$ cat src/rtl/sipo_pkg.sv
// rtl/sipo_pkg.sv - shared state encoding and default frame width for the SIPO deserializer
package sipo_pkg;

    localparam int SIPO_DEFAULT_WIDTH = 8;

    typedef enum logic [1:0] {
        IDLE   = 2'd0,
        SHIFT  = 2'd1,
        PARITY = 2'd2
    } sipo_state_e;

endpackage

$ cat src/rtl/sipo_out_stage.sv
// rtl/sipo_out_stage.sv - output word register with valid/ready handshake and overrun pulse
module sipo_out_stage #(
    parameter int WIDTH = 8
) (
    input  logic             clk,
    input  logic             rst,
    input  logic             word_valid_i,
    input  logic [WIDTH-1:0] word_i,
    input  logic             word_perr_i,
    input  logic             out_ready_i,
    output logic [WIDTH-1:0] data_o,
    output logic             valid_o,
    output logic             perr_o,
    output logic             overrun_o
);

    logic [WIDTH-1:0] data_q, data_d;
    logic             valid_q, valid_d;
    logic             perr_q, perr_d;
    logic             overrun_q, overrun_d;

    always_comb begin
        data_d    = data_q;
        valid_d   = valid_q;
        perr_d    = perr_q;
        overrun_d = 1'b0;
        if (word_valid_i) begin
            // A completing word may replace the pending one only if that one leaves this edge.
            if (!valid_q || out_ready_i) begin
                data_d  = word_i;
                perr_d  = word_perr_i;
                valid_d = 1'b1;
            end else begin
                overrun_d = 1'b1;
            end
        end else if (valid_q && out_ready_i) begin
            valid_d = 1'b0;
        end
    end

    always_ff @(posedge clk or posedge rst) begin
        if (rst) begin
            data_q    <= '0;
            valid_q   <= 1'b0;
            perr_q    <= 1'b0;
            overrun_q <= 1'b0;
        end else begin
            data_q    <= data_d;
            valid_q   <= valid_d;
            perr_q    <= perr_d;
            overrun_q <= overrun_d;
        end
    end

    assign data_o    = data_q;
    assign valid_o   = valid_q;
    assign perr_o    = perr_q;
    assign overrun_o = overrun_q;

endmodule

$ cat src/rtl/sipo_deserializer.sv
// rtl/sipo_deserializer.sv - MSB-first serial-to-parallel receiver; SIPO_PARITY_EN adds a trailing even-parity bit
module sipo_deserializer
    import sipo_pkg::*;
#(
    parameter int WIDTH = SIPO_DEFAULT_WIDTH
) (
    input  logic             clk,
    input  logic             reset,
    input  logic             enable,
    input  logic             frame_start,
    input  logic             serial_in,
    input  logic             out_ready,
    output logic [WIDTH-1:0] parallel_out,
    output logic             out_valid,
    output logic             busy,
    output logic             overrun,
    output logic             parity_err
);

    localparam int CW = $clog2(WIDTH + 1);
    localparam logic [CW-1:0] LAST_CNT = CW'(WIDTH - 1);

    sipo_state_e      state_q, state_d;
    logic [WIDTH-1:0] shift_q, shift_d;
    logic [CW-1:0]    cnt_q, cnt_d;

    logic [WIDTH-1:0] shifted;
    logic [WIDTH-1:0] first_bit;
    logic [WIDTH-1:0] word_data;
    logic             word_done;
    logic             word_perr;

    assign shifted   = {shift_q[WIDTH-2:0], serial_in};
    assign first_bit = {{(WIDTH-1){1'b0}}, serial_in};

    always_ff @(posedge clk or posedge reset) begin
        if (reset) begin
            state_q <= IDLE;
            shift_q <= '0;
            cnt_q   <= '0;
        end else begin
            state_q <= state_d;
            shift_q <= shift_d;
            cnt_q   <= cnt_d;
        end
    end

    always_comb begin
        state_d = state_q;
        case (state_q)
            IDLE: begin
                if (enable && frame_start) state_d = SHIFT;
            end
            SHIFT: begin
                if (!enable)                state_d = IDLE;
                else if (frame_start)       state_d = SHIFT;
                else if (cnt_q == LAST_CNT) begin
`ifdef SIPO_PARITY_EN
                    state_d = PARITY;
`else
                    state_d = IDLE;
`endif
                end
            end
            PARITY: begin
                if (enable && frame_start) state_d = SHIFT;
                else                       state_d = IDLE;
            end
            default: state_d = IDLE;
        endcase
    end

    always_comb begin
        shift_d   = shift_q;
        cnt_d     = cnt_q;
        word_done = 1'b0;
        word_perr = 1'b0;
        word_data = shifted;
        busy      = (state_q != IDLE);
        case (state_q)
            IDLE: begin
                if (enable && frame_start) begin
                    shift_d = first_bit;
                    cnt_d   = CW'(1);
                end else begin
                    shift_d = '0;
                    cnt_d   = '0;
                end
            end
            SHIFT: begin
                if (!enable) begin
                    shift_d = '0;
                    cnt_d   = '0;
                end else if (frame_start) begin
                    shift_d = first_bit;
                    cnt_d   = CW'(1);
                end else if (cnt_q == LAST_CNT) begin
`ifdef SIPO_PARITY_EN
                    shift_d = shifted;
                    cnt_d   = CW'(WIDTH);
`else
                    word_done = 1'b1;
                    shift_d   = '0;
                    cnt_d     = '0;
`endif
                end else begin
                    shift_d = shifted;
                    cnt_d   = cnt_q + CW'(1);
                end
            end
            PARITY: begin
                shift_d = '0;
                cnt_d   = '0;
`ifdef SIPO_PARITY_EN
                word_data = shift_q;
                if (enable && frame_start) begin
                    shift_d = first_bit;
                    cnt_d   = CW'(1);
                end else if (enable) begin
                    // Even parity: the XOR over data and parity bit is 0 for a clean word.
                    word_done = 1'b1;
                    word_perr = (^shift_q) ^ serial_in;
                end
`endif
            end
            default: begin
                shift_d = '0;
                cnt_d   = '0;
            end
        endcase
    end

    sipo_out_stage #(.WIDTH(WIDTH)) u_out_stage (
        .clk          (clk),
        .rst          (reset),
        .word_valid_i (word_done),
        .word_i       (word_data),
        .word_perr_i  (word_perr),
        .out_ready_i  (out_ready),
        .data_o       (parallel_out),
        .valid_o      (out_valid),
        .perr_o       (parity_err),
        .overrun_o    (overrun)
    );

endmodule

$ cat config.mk
export PLATFORM = asap7
export DESIGN_NAME = sipo_deserializer
export DESIGN_NICKNAME = d
export VERILOG_FILES = /design/src/rtl/sipo_pkg.sv /design/src/rtl/sipo_out_stage.sv /design/src/rtl/sipo_deserializer.sv
export SDC_FILE = /design/constraint.sdc
export NUM_CORES = 1
export LEC_CHECK = 0
export BUFFER_PORTS_ARGS = -buffer_cell BUFx2_ASAP7_75t_R
export CORE_MARGIN = 1
export CORE_UTILIZATION = 40
export CORNER = TC
export DETAILED_ROUTE_END_ITERATION = 10
export GPL_TIMING_DRIVEN = 0
export PLACE_DENSITY = 0.64
export RECOVER_POWER = 25
export SLEW_MARGIN = 20
export SYNTH_ARGS = -nofsm -noshare
export SYNTH_HDL_FRONTEND = slang
export SYNTH_HIERARCHICAL = 1
export SYNTH_MINIMUM_KEEP_SIZE = 0
export SYNTH_SLANG_ARGS = --single-unit
$ cat constraint.sdc
# times in ps, capacitances in fF
create_clock -name clk -period 800 [get_ports clk]
set_clock_uncertainty 10 [all_clocks]
set_input_delay 160 -clock clk [delete_from_list [all_inputs] [get_ports clk]]
set_output_delay 160 -clock clk [all_outputs]
set_load 2 [all_outputs]
==> impl_metrics.json, run 1 <==
{
  "status": "completed",
  "vias": 859,
  "start_util_pct": 42.6,
  "cp-end-kind": "flop",
  "grt_max_degree": 13,
  "wl_per_cell_um": 1.16,
  "cts_hold_buf": 0,
  "synthTopCellsByCount": "DFFASRHQNx1, INVx1, OA21x2",
  "p_total_mw": 0.0420,
  "grt_pass1_wl_um": 365,
  "drt_wl_total_um": 207,
  "layout_min_cycle_time_ps": 362,
  "async_reset_ff_share_pct": 100,
  "critical_path.endpoint": "u_out_stage/data_o[7]",
  "rsz0062_at_grt": "no",
  "max_stage_delay_ps": 39,
  "path_class": "in -> reg",
  "clk_latency_ps": 48,
  "fmax_mhz": 2760,
  "final-setup-viol-count": 0,
  "die-area_um2": 63.3,
  "fp.dieW_um": 7.96,
  "synth_seq_area_share_pct": 61.4,
  "finish.utilization_pct": 53.6,
  "yosysWarnings": 33,
  "cp_num_buf_inv": 4,
  "clock_sinks": 23,
  "holdWs_ps": 48.3,
  "cp_top_family": "buffers and inverters",
  "yosys.area.top_type": "DFFASRHQNx1",
  "io_buffer_count": 17,
  "holdCritPathClass": "reg -> reg",
  "path_max_fanout": 10,
  "critPathSlowestCell": "OAI21x1",
  "num_antenna_cells": 0,
  "synth.cell_area_um2": 14.2,
  "critPathLaunchType": "input pin",
  "crit_path_start": "frame_start",
  "ctsResizeCount": 0,
  "rows": 21,
  "vias_per_cell": 4.83,
  "fp.coreArea_um2": 33.4,
  "synth_area_leaders": "DFFASRHQNx1, OA21x2, INVx1, AND3x1, NAND2x1",
  "netlist.area_leader.share_pct": 61.4,
  "drc": 0,
  "ys_types": 18,
  "r2r-end": "u_out_stage/data_o[7]",
  "clk_transition_reported_paths_ps": 37,
  "reg2regPathDepth": 7,
  "grt_usage_pct": 4.63,
  "htree_levels": 1,
  "grt-ovfl-total": 0,
  "hpwl_um": 162,
  "drt_iter0_drc": 13,
  "first_global_vias": 842,
  "cp.depth": 9,
  "worstPathRequired_ps": 822,
  "synthCells": 94,
  "die_y_um": 7.96,
  "power.static_leakage_nw": 13.1,
  "hold_viol": 0,
  "numCtsBuffers": 3,
  "ir_worst_vdd_uv": 1360,
  "io_pins": 18,
  "arrival_ps": 384,
  "worst_pin_slew_ps": 105,
  "dr.pass1.iters": 2,
  "synth_seq_cells": 23,
  "ant_nets": 0,
  "syn_avg_cell_area_um2": 0.151,
  "synth.most_common_cell": "DFFASRHQNx1",
  "slew_violations": 0,
  "slew_headroom_pct": 67.0,
  "timing.setup.tns_ps": 0,
  "min_period_over_period_pct": 45.3,
  "gp_congestion": 0.469,
  "synth_ff_type": "DFFASRHQNx1",
  "r2r_start": "cnt_q[0]",
  "final_layout_size_suffix_gt1_share_pct": 32.4,
  "postCtsSetupBuffers": 0,
  "r2r_slack_ps": 494,
  "max-clock-path-buffers": 2,
  "nets": 143,
  "powerDensity_nw_per_um2": 2350,
  "cts_tree": "done",
  "crit_chain": "BUFx2 > INVx1 > AND3x1 > BUFx3 > AND2x2 > OAI21x1 > BUFx6f > NAND2x1 > OA21x2",
  "drv_cap": 0,
  "syn2layout_area_growth_pct": 25.9,
  "clock-root-buffer": "BUFx2"
}
[per-layer routing]
metal  global-route usage (%)  wire length (µm)  part of all wire, %
M4                       2.25                19                  9.2
M5                       1.49                 7                  3.4
M2                       9.45                76                   37
M3                       9.56               103                   50
M7                          0                 0                    0
M6                          0                 0                    0
[worst min-delay path by stage]
stage	cells past startpoint	startpoint	to	slack [ps]
final	2	shift_q[4]	shift_q[5]	48
after global routing	2	shift_q[4]	shift_q[5]	50
after CTS	2	shift_q[4]	shift_q[5]	49
after detailed placement	2	shift_q[2]	shift_q[3]	55
after global placement	2	shift_q[0]	shift_q[1]	54
after floorplan	2	shift_q[0]	shift_q[1]	52
[registers in the layout, indices dropped and copies added, names as in the netlist]
| name | count |
|---|---|
| u_out_stage/data_o | 8 |
| u_out_stage/perr_o | 1 |
| cnt_q | 4 |
| u_out_stage/valid_o | 1 |
| state_q | 1 |
| u_out_stage/overrun_o | 1 |
| shift_q | 7 |
[power by group]
| group | internal [mW] | total (mW) | switching [mW] |
|---|---|---|---|
| Sequential | 0.0234 | 0.0237 | 0.000263 |
| Combinational | 0.00119 | 0.00360 | 0.00240 |
| Clock | 0.00512 | 0.0147 | 0.00963 |
| Total | 0.0297 | 0.0420 | 0.0123 |
[through the flow]
| step | setup slack [ps] | cells | area, µm² |
|---|---|---|---|
| after global placement | 391 | 174 | 17.6 |
| after global routing | 433 | 178 | 17.9 |
| after CTS | 439 | 178 | 17.9 |
| final | 438 | 178 | 17.9 |
| after detailed placement | 387 | 174 | 17.6 |
| after floorplan | 431 | 115 | 15.1 |
[area by class of cell]
| cell class | count | area [µm²] |
|---|---|---|
| fill | 188 | 15.5 |
| sequential | 23 | 8.72 |
| multi-input combinational | 43 | 4.10 |
| timing repair buffer | 17 | 1.24 |
| tap | 42 | 1.22 |
| tie | 24 | 1.05 |
| inverter | 23 | 1.02 |
| clock buffer | 4 | 0.292 |
| buffer | 2 | 0.233 |
[worst reg2reg max path, stage by stage, from the launching register on]
cell and delay (ps):
DFFASRHQNx1 81, OR3x2 50, NOR2x1 12, AND2x2 24, OAI21x1 39, BUFx6f 42
NAND2x1 12, OA21x2 23
[cell usage in the layout (no fill, tap or decap), drive strengths merged, types with 2 or more instances in the layout]
master,count
INV,23
OR2,2
OAI21,2
OA21,11
NAND2,9
AND3,9
AND2,4
DFFASRHQN,23
BUF,23
NOR2,2
TIEHI,23
[cells by family (layout without fill, tap and decap cells)]
kind of cell / Yosys count / in the layout / synth area share (%)
and+or+nand+nor: 27 / 27 / 16.7
DFF: 23 / 23 / 61.4
other: 3 / 24 / 0.924
xor gates and xnor gates: 1 / 1 / 1.13
AOI/OAI and AO/OA: 15 / 15 / 11.0
buffers and inverters: 25 / 46 / 8.83
(Power assumes the default switching activity.)
==> run 2, diff against run 1 <==
--- a/config.mk
+++ b/config.mk
@@ -5,6 +5,7 @@
 export SDC_FILE = /design/constraint.sdc
 export NUM_CORES = 1
 export LEC_CHECK = 0
+export ABC_AREA = 1
 export BUFFER_PORTS_ARGS = -buffer_cell BUFx2_ASAP7_75t_R
 export CORE_MARGIN = 1
 export CORE_UTILIZATION = 40
==> constraint.sdc (replaced) <==
# times in ps, capacitances in fF
create_clock -name clk -period 351 [get_ports clk]
set_clock_uncertainty 10 [all_clocks]
set_input_delay 70.2 -clock clk [delete_from_list [all_inputs] [get_ports clk]]
set_output_delay 70.2 -clock clk [all_outputs]
set_load 2 [all_outputs]
==> run 2 against run 1 <==
Synthesized cell count is 17% higher. Critical path depth is 2 lower. Setup slack worse by 370 ps.
==> impl_metrics.json, run 2 <==
{
  "postCtsSetupBuffers": 0,
  "path_max_fanout": 10,
  "hold_viol": 0,
  "synth_xor_area_share_pct": 0,
  "crit_chain": "NOR2x2 > NAND2x2 > NOR3x1 > INVx5 > AO21x1 > BUFx6f > OAI21x1",
  "cts_hold_buf": 0,
  "hold_path_depth": 3,
  "die-area_um2": 70.7,
  "max_stage_delay_ps": 77,
  "yosys.area.top_type": "DFFASRHQNx1",
  "r2r_start": "state_q[0]",
  "status": "completed",
  "drv_cap": 0,
  "htree_levels": 1,
  "min_to": "shift_q[0]",
  "yosys.area_share.adder_pct": 0,
  "powerDensity_nw_per_um2": 5520,
  "first_global_vias": 947,
  "clk_transition_reported_paths_ps": 40,
  "yosys.area_share.simple_pct": 17.9,
  "cts_tree": "done",
  "synth_compound_gate_area_share_pct": 16.7,
  "largest_reg_flops": 8,
  "synth_seq_cells": 23,
  "max-clock-path-buffers": 2,
  "nets": 159,
  "slew_violations": 0,
  "io_pins": 18,
  "synth_area_leaders": "DFFASRHQNx1, OAI21x1, NOR3x1, INVx1, NAND2x2",
  "hpwl_um": 184,
  "power.static_leakage_nw": 11.5,
  "cp_top_family": "simple AND/OR/NAND/NOR gates",
  "wl_per_cell_um": 1.13,
  "gp_congestion": 0.498,
  "holdCritPathClass": "in -> reg",
  "drt_iter0_drc": 12,
  "num_antenna_cells": 0,
  "timing.setup.tns_ps": 0,
  "dr.pass1.iters": 2,
  "clock_sinks": 23,
  "fp.coreArea_um2": 39.6,
  "grt_max_degree": 14,
  "fmax_mhz": 3510,
  "grt_usage_pct": 4.45,
  "worst_pin_slew_ps": 102,
  "clock-root-buffer": "BUFx2",
  "fp.dieW_um": 8.41,
  "drc": 0,
  "critPathSlowestCell": "DFFASRHQNx1",
  "r2r-end": "u_out_stage/data_o[1]",
  "slew_headroom_pct": 68.1,
  "synth_ff_type": "DFFASRHQNx1",
  "finish.utilization_pct": 51.4,
  "critPathLaunchType": "flop",
  "vias_per_cell": 4.59,
  "grt_pass1_wl_um": 391,
  "io_buffer_count": 17,
  "reg2regPathDepth": 7,
  "drt_wl_total_um": 224,
  "syn_avg_cell_area_um2": 0.149,
  "synth_seq_area_share_pct": 53.1,
  "start_util_pct": 41.5,
  "vias": 909,
  "final_layout_size_suffix_gt1_share_pct": 21.7,
  "layout_min_cycle_time_ps": 285,
  "synthCells": 110,
  "ys_types": 18,
  "r2r_slack_ps": 66,
  "layout_common_cells": "INVx1, DFFASRHQNx1, TIEHIx1",
  "numCtsBuffers": 3,
  "min_period_over_period_pct": 81.1,
  "syn2layout_area_growth_pct": 23.9,
  "synthTopCellsByCount": "INVx1, DFFASRHQNx1, OAI21x1",
  "rows": 23,
  "arrival_ps": 307,
  "die_y_um": 8.41,
  "netlist.area_leader.share_pct": 53.1,
  "yosysWarnings": 33,
  "layout_commonest_cell": "INVx1",
  "synth_comb_area_leader": "simple AND/OR/NAND/NOR gates",
  "synth.cell_area_um2": 16.4,
  "cp-end-kind": "flop",
  "path_class": "reg -> reg",
  "rsz0062_at_grt": "no",
  "ir_worst_vdd_uv": 1780,
  "ant_nets": 0,
  "grt-ovfl-total": 0,
  "async_reset_ff_share_pct": 100,
  "ctsResizeCount": 0,
  "final-setup-viol-count": 0,
  "p_total_mw": 0.112,
  "cp_num_buf_inv": 2,
  "worstPathRequired_ps": 374,
  "worstHoldStart": "serial_in",
  "synth.most_common_cell": "INVx1",
  "clk_latency_ps": 49
}
[run 2: cell types whose count changed after synthesis, moves of 2 or more]
cell | before | now
AND2x2 | 4 | 1
OR2x2 | 2 | 0
INVx1 | 22 | 35
NOR2x1 | 2 | 0
NAND2x2 | 0 | 3
NOR3x1 | 0 | 10
NOR2x2 | 0 | 3
NAND2x1 | 9 | 3
OA21x2 | 11 | 1
AND3x1 | 9 | 0
OAI21x1 | 2 | 19
[run 2: logic make-up after synthesis]
logic type	count (synthesis)
AO/OA/AOI/OAI	24
buffers and inverters	39
flip-flops	23
other	3
AND/OR/NAND/NOR	21
[run 2: routing by layer]
| metal | share of wire, % | track usage, % | vias to the layer above | wire length, µm |
|---|---|---|---|---|
| M4 | 5.4 | 1.50 | 11 | 12 |
| M2 | 40 | 9.14 | 489 | 89 |
| M1 | - | - | 384 | - |
| M3 | 51 | 9.12 | 25 | 114 |
| M6 | 0 | 0 | 0 | 0 |
| M5 | 3.6 | 2.08 | 0 | 8 |
| M7 | 0 | 0 | - | 0 |
[run 2: per-stage QoR]
step | setup WS [ps] | cells | cell area (µm²) | hold slack, ps
2_1_floorplan | 82.5 | 131 | 17.3 | 53.1
3_3_place_gp | 42.2 | 194 | 19.9 | 53.7
3_5_place_dp | 41.6 | 194 | 19.9 | 55.0
4_1_cts | 65.8 | 198 | 20.3 | 19.1
5_1_grt | 56.8 | 198 | 20.3 | 18.5
6_report | 66.3 | 198 | 20.3 | 20.1
[run 2: worst reg2reg max path: stages, from the launching register on]
cell and delay [ps]:
DFFASRHQNx1 77, NOR2x2 24, NAND2x2 30, NOR3x1 38, INVx5 25, AO21x1 29
BUFx6f 24, OAI21x1 14
[run 2: worst max path at each step]
stage / from / to / slack [ps] / cells past startpoint
floorplan: enable / u_out_stage/data_o[0] / 83 / 8
global placement: enable / u_out_stage/data_o[1] / 42 / 9
detailed placement: enable / u_out_stage/data_o[1] / 42 / 9
CTS: state_q[0] / u_out_stage/data_o[1] / 66 / 7
global route: state_q[0] / u_out_stage/data_o[1] / 57 / 7
finish: state_q[0] / u_out_stage/data_o[1] / 66 / 7
[run 2: layout make-up]
type,count,area (µm²)
buffer,1,0.146
clock buffer,4,0.423
fill,226,19.2
inverter,38,1.75
multi-input combinational,45,5.67
sequential,23,8.72
tap,46,1.34
tie,24,1.05
timing repair buffer,17,1.24
[run 2: power breakdown]
group          internal [mW]  total, mW  switching, mW  leakage [nW]
registers             0.0503     0.0519        0.00166          3.48
clock network         0.0208     0.0441         0.0233         0.512
logic                0.00500     0.0162         0.0112          7.54
total                 0.0760      0.112         0.0361          11.5
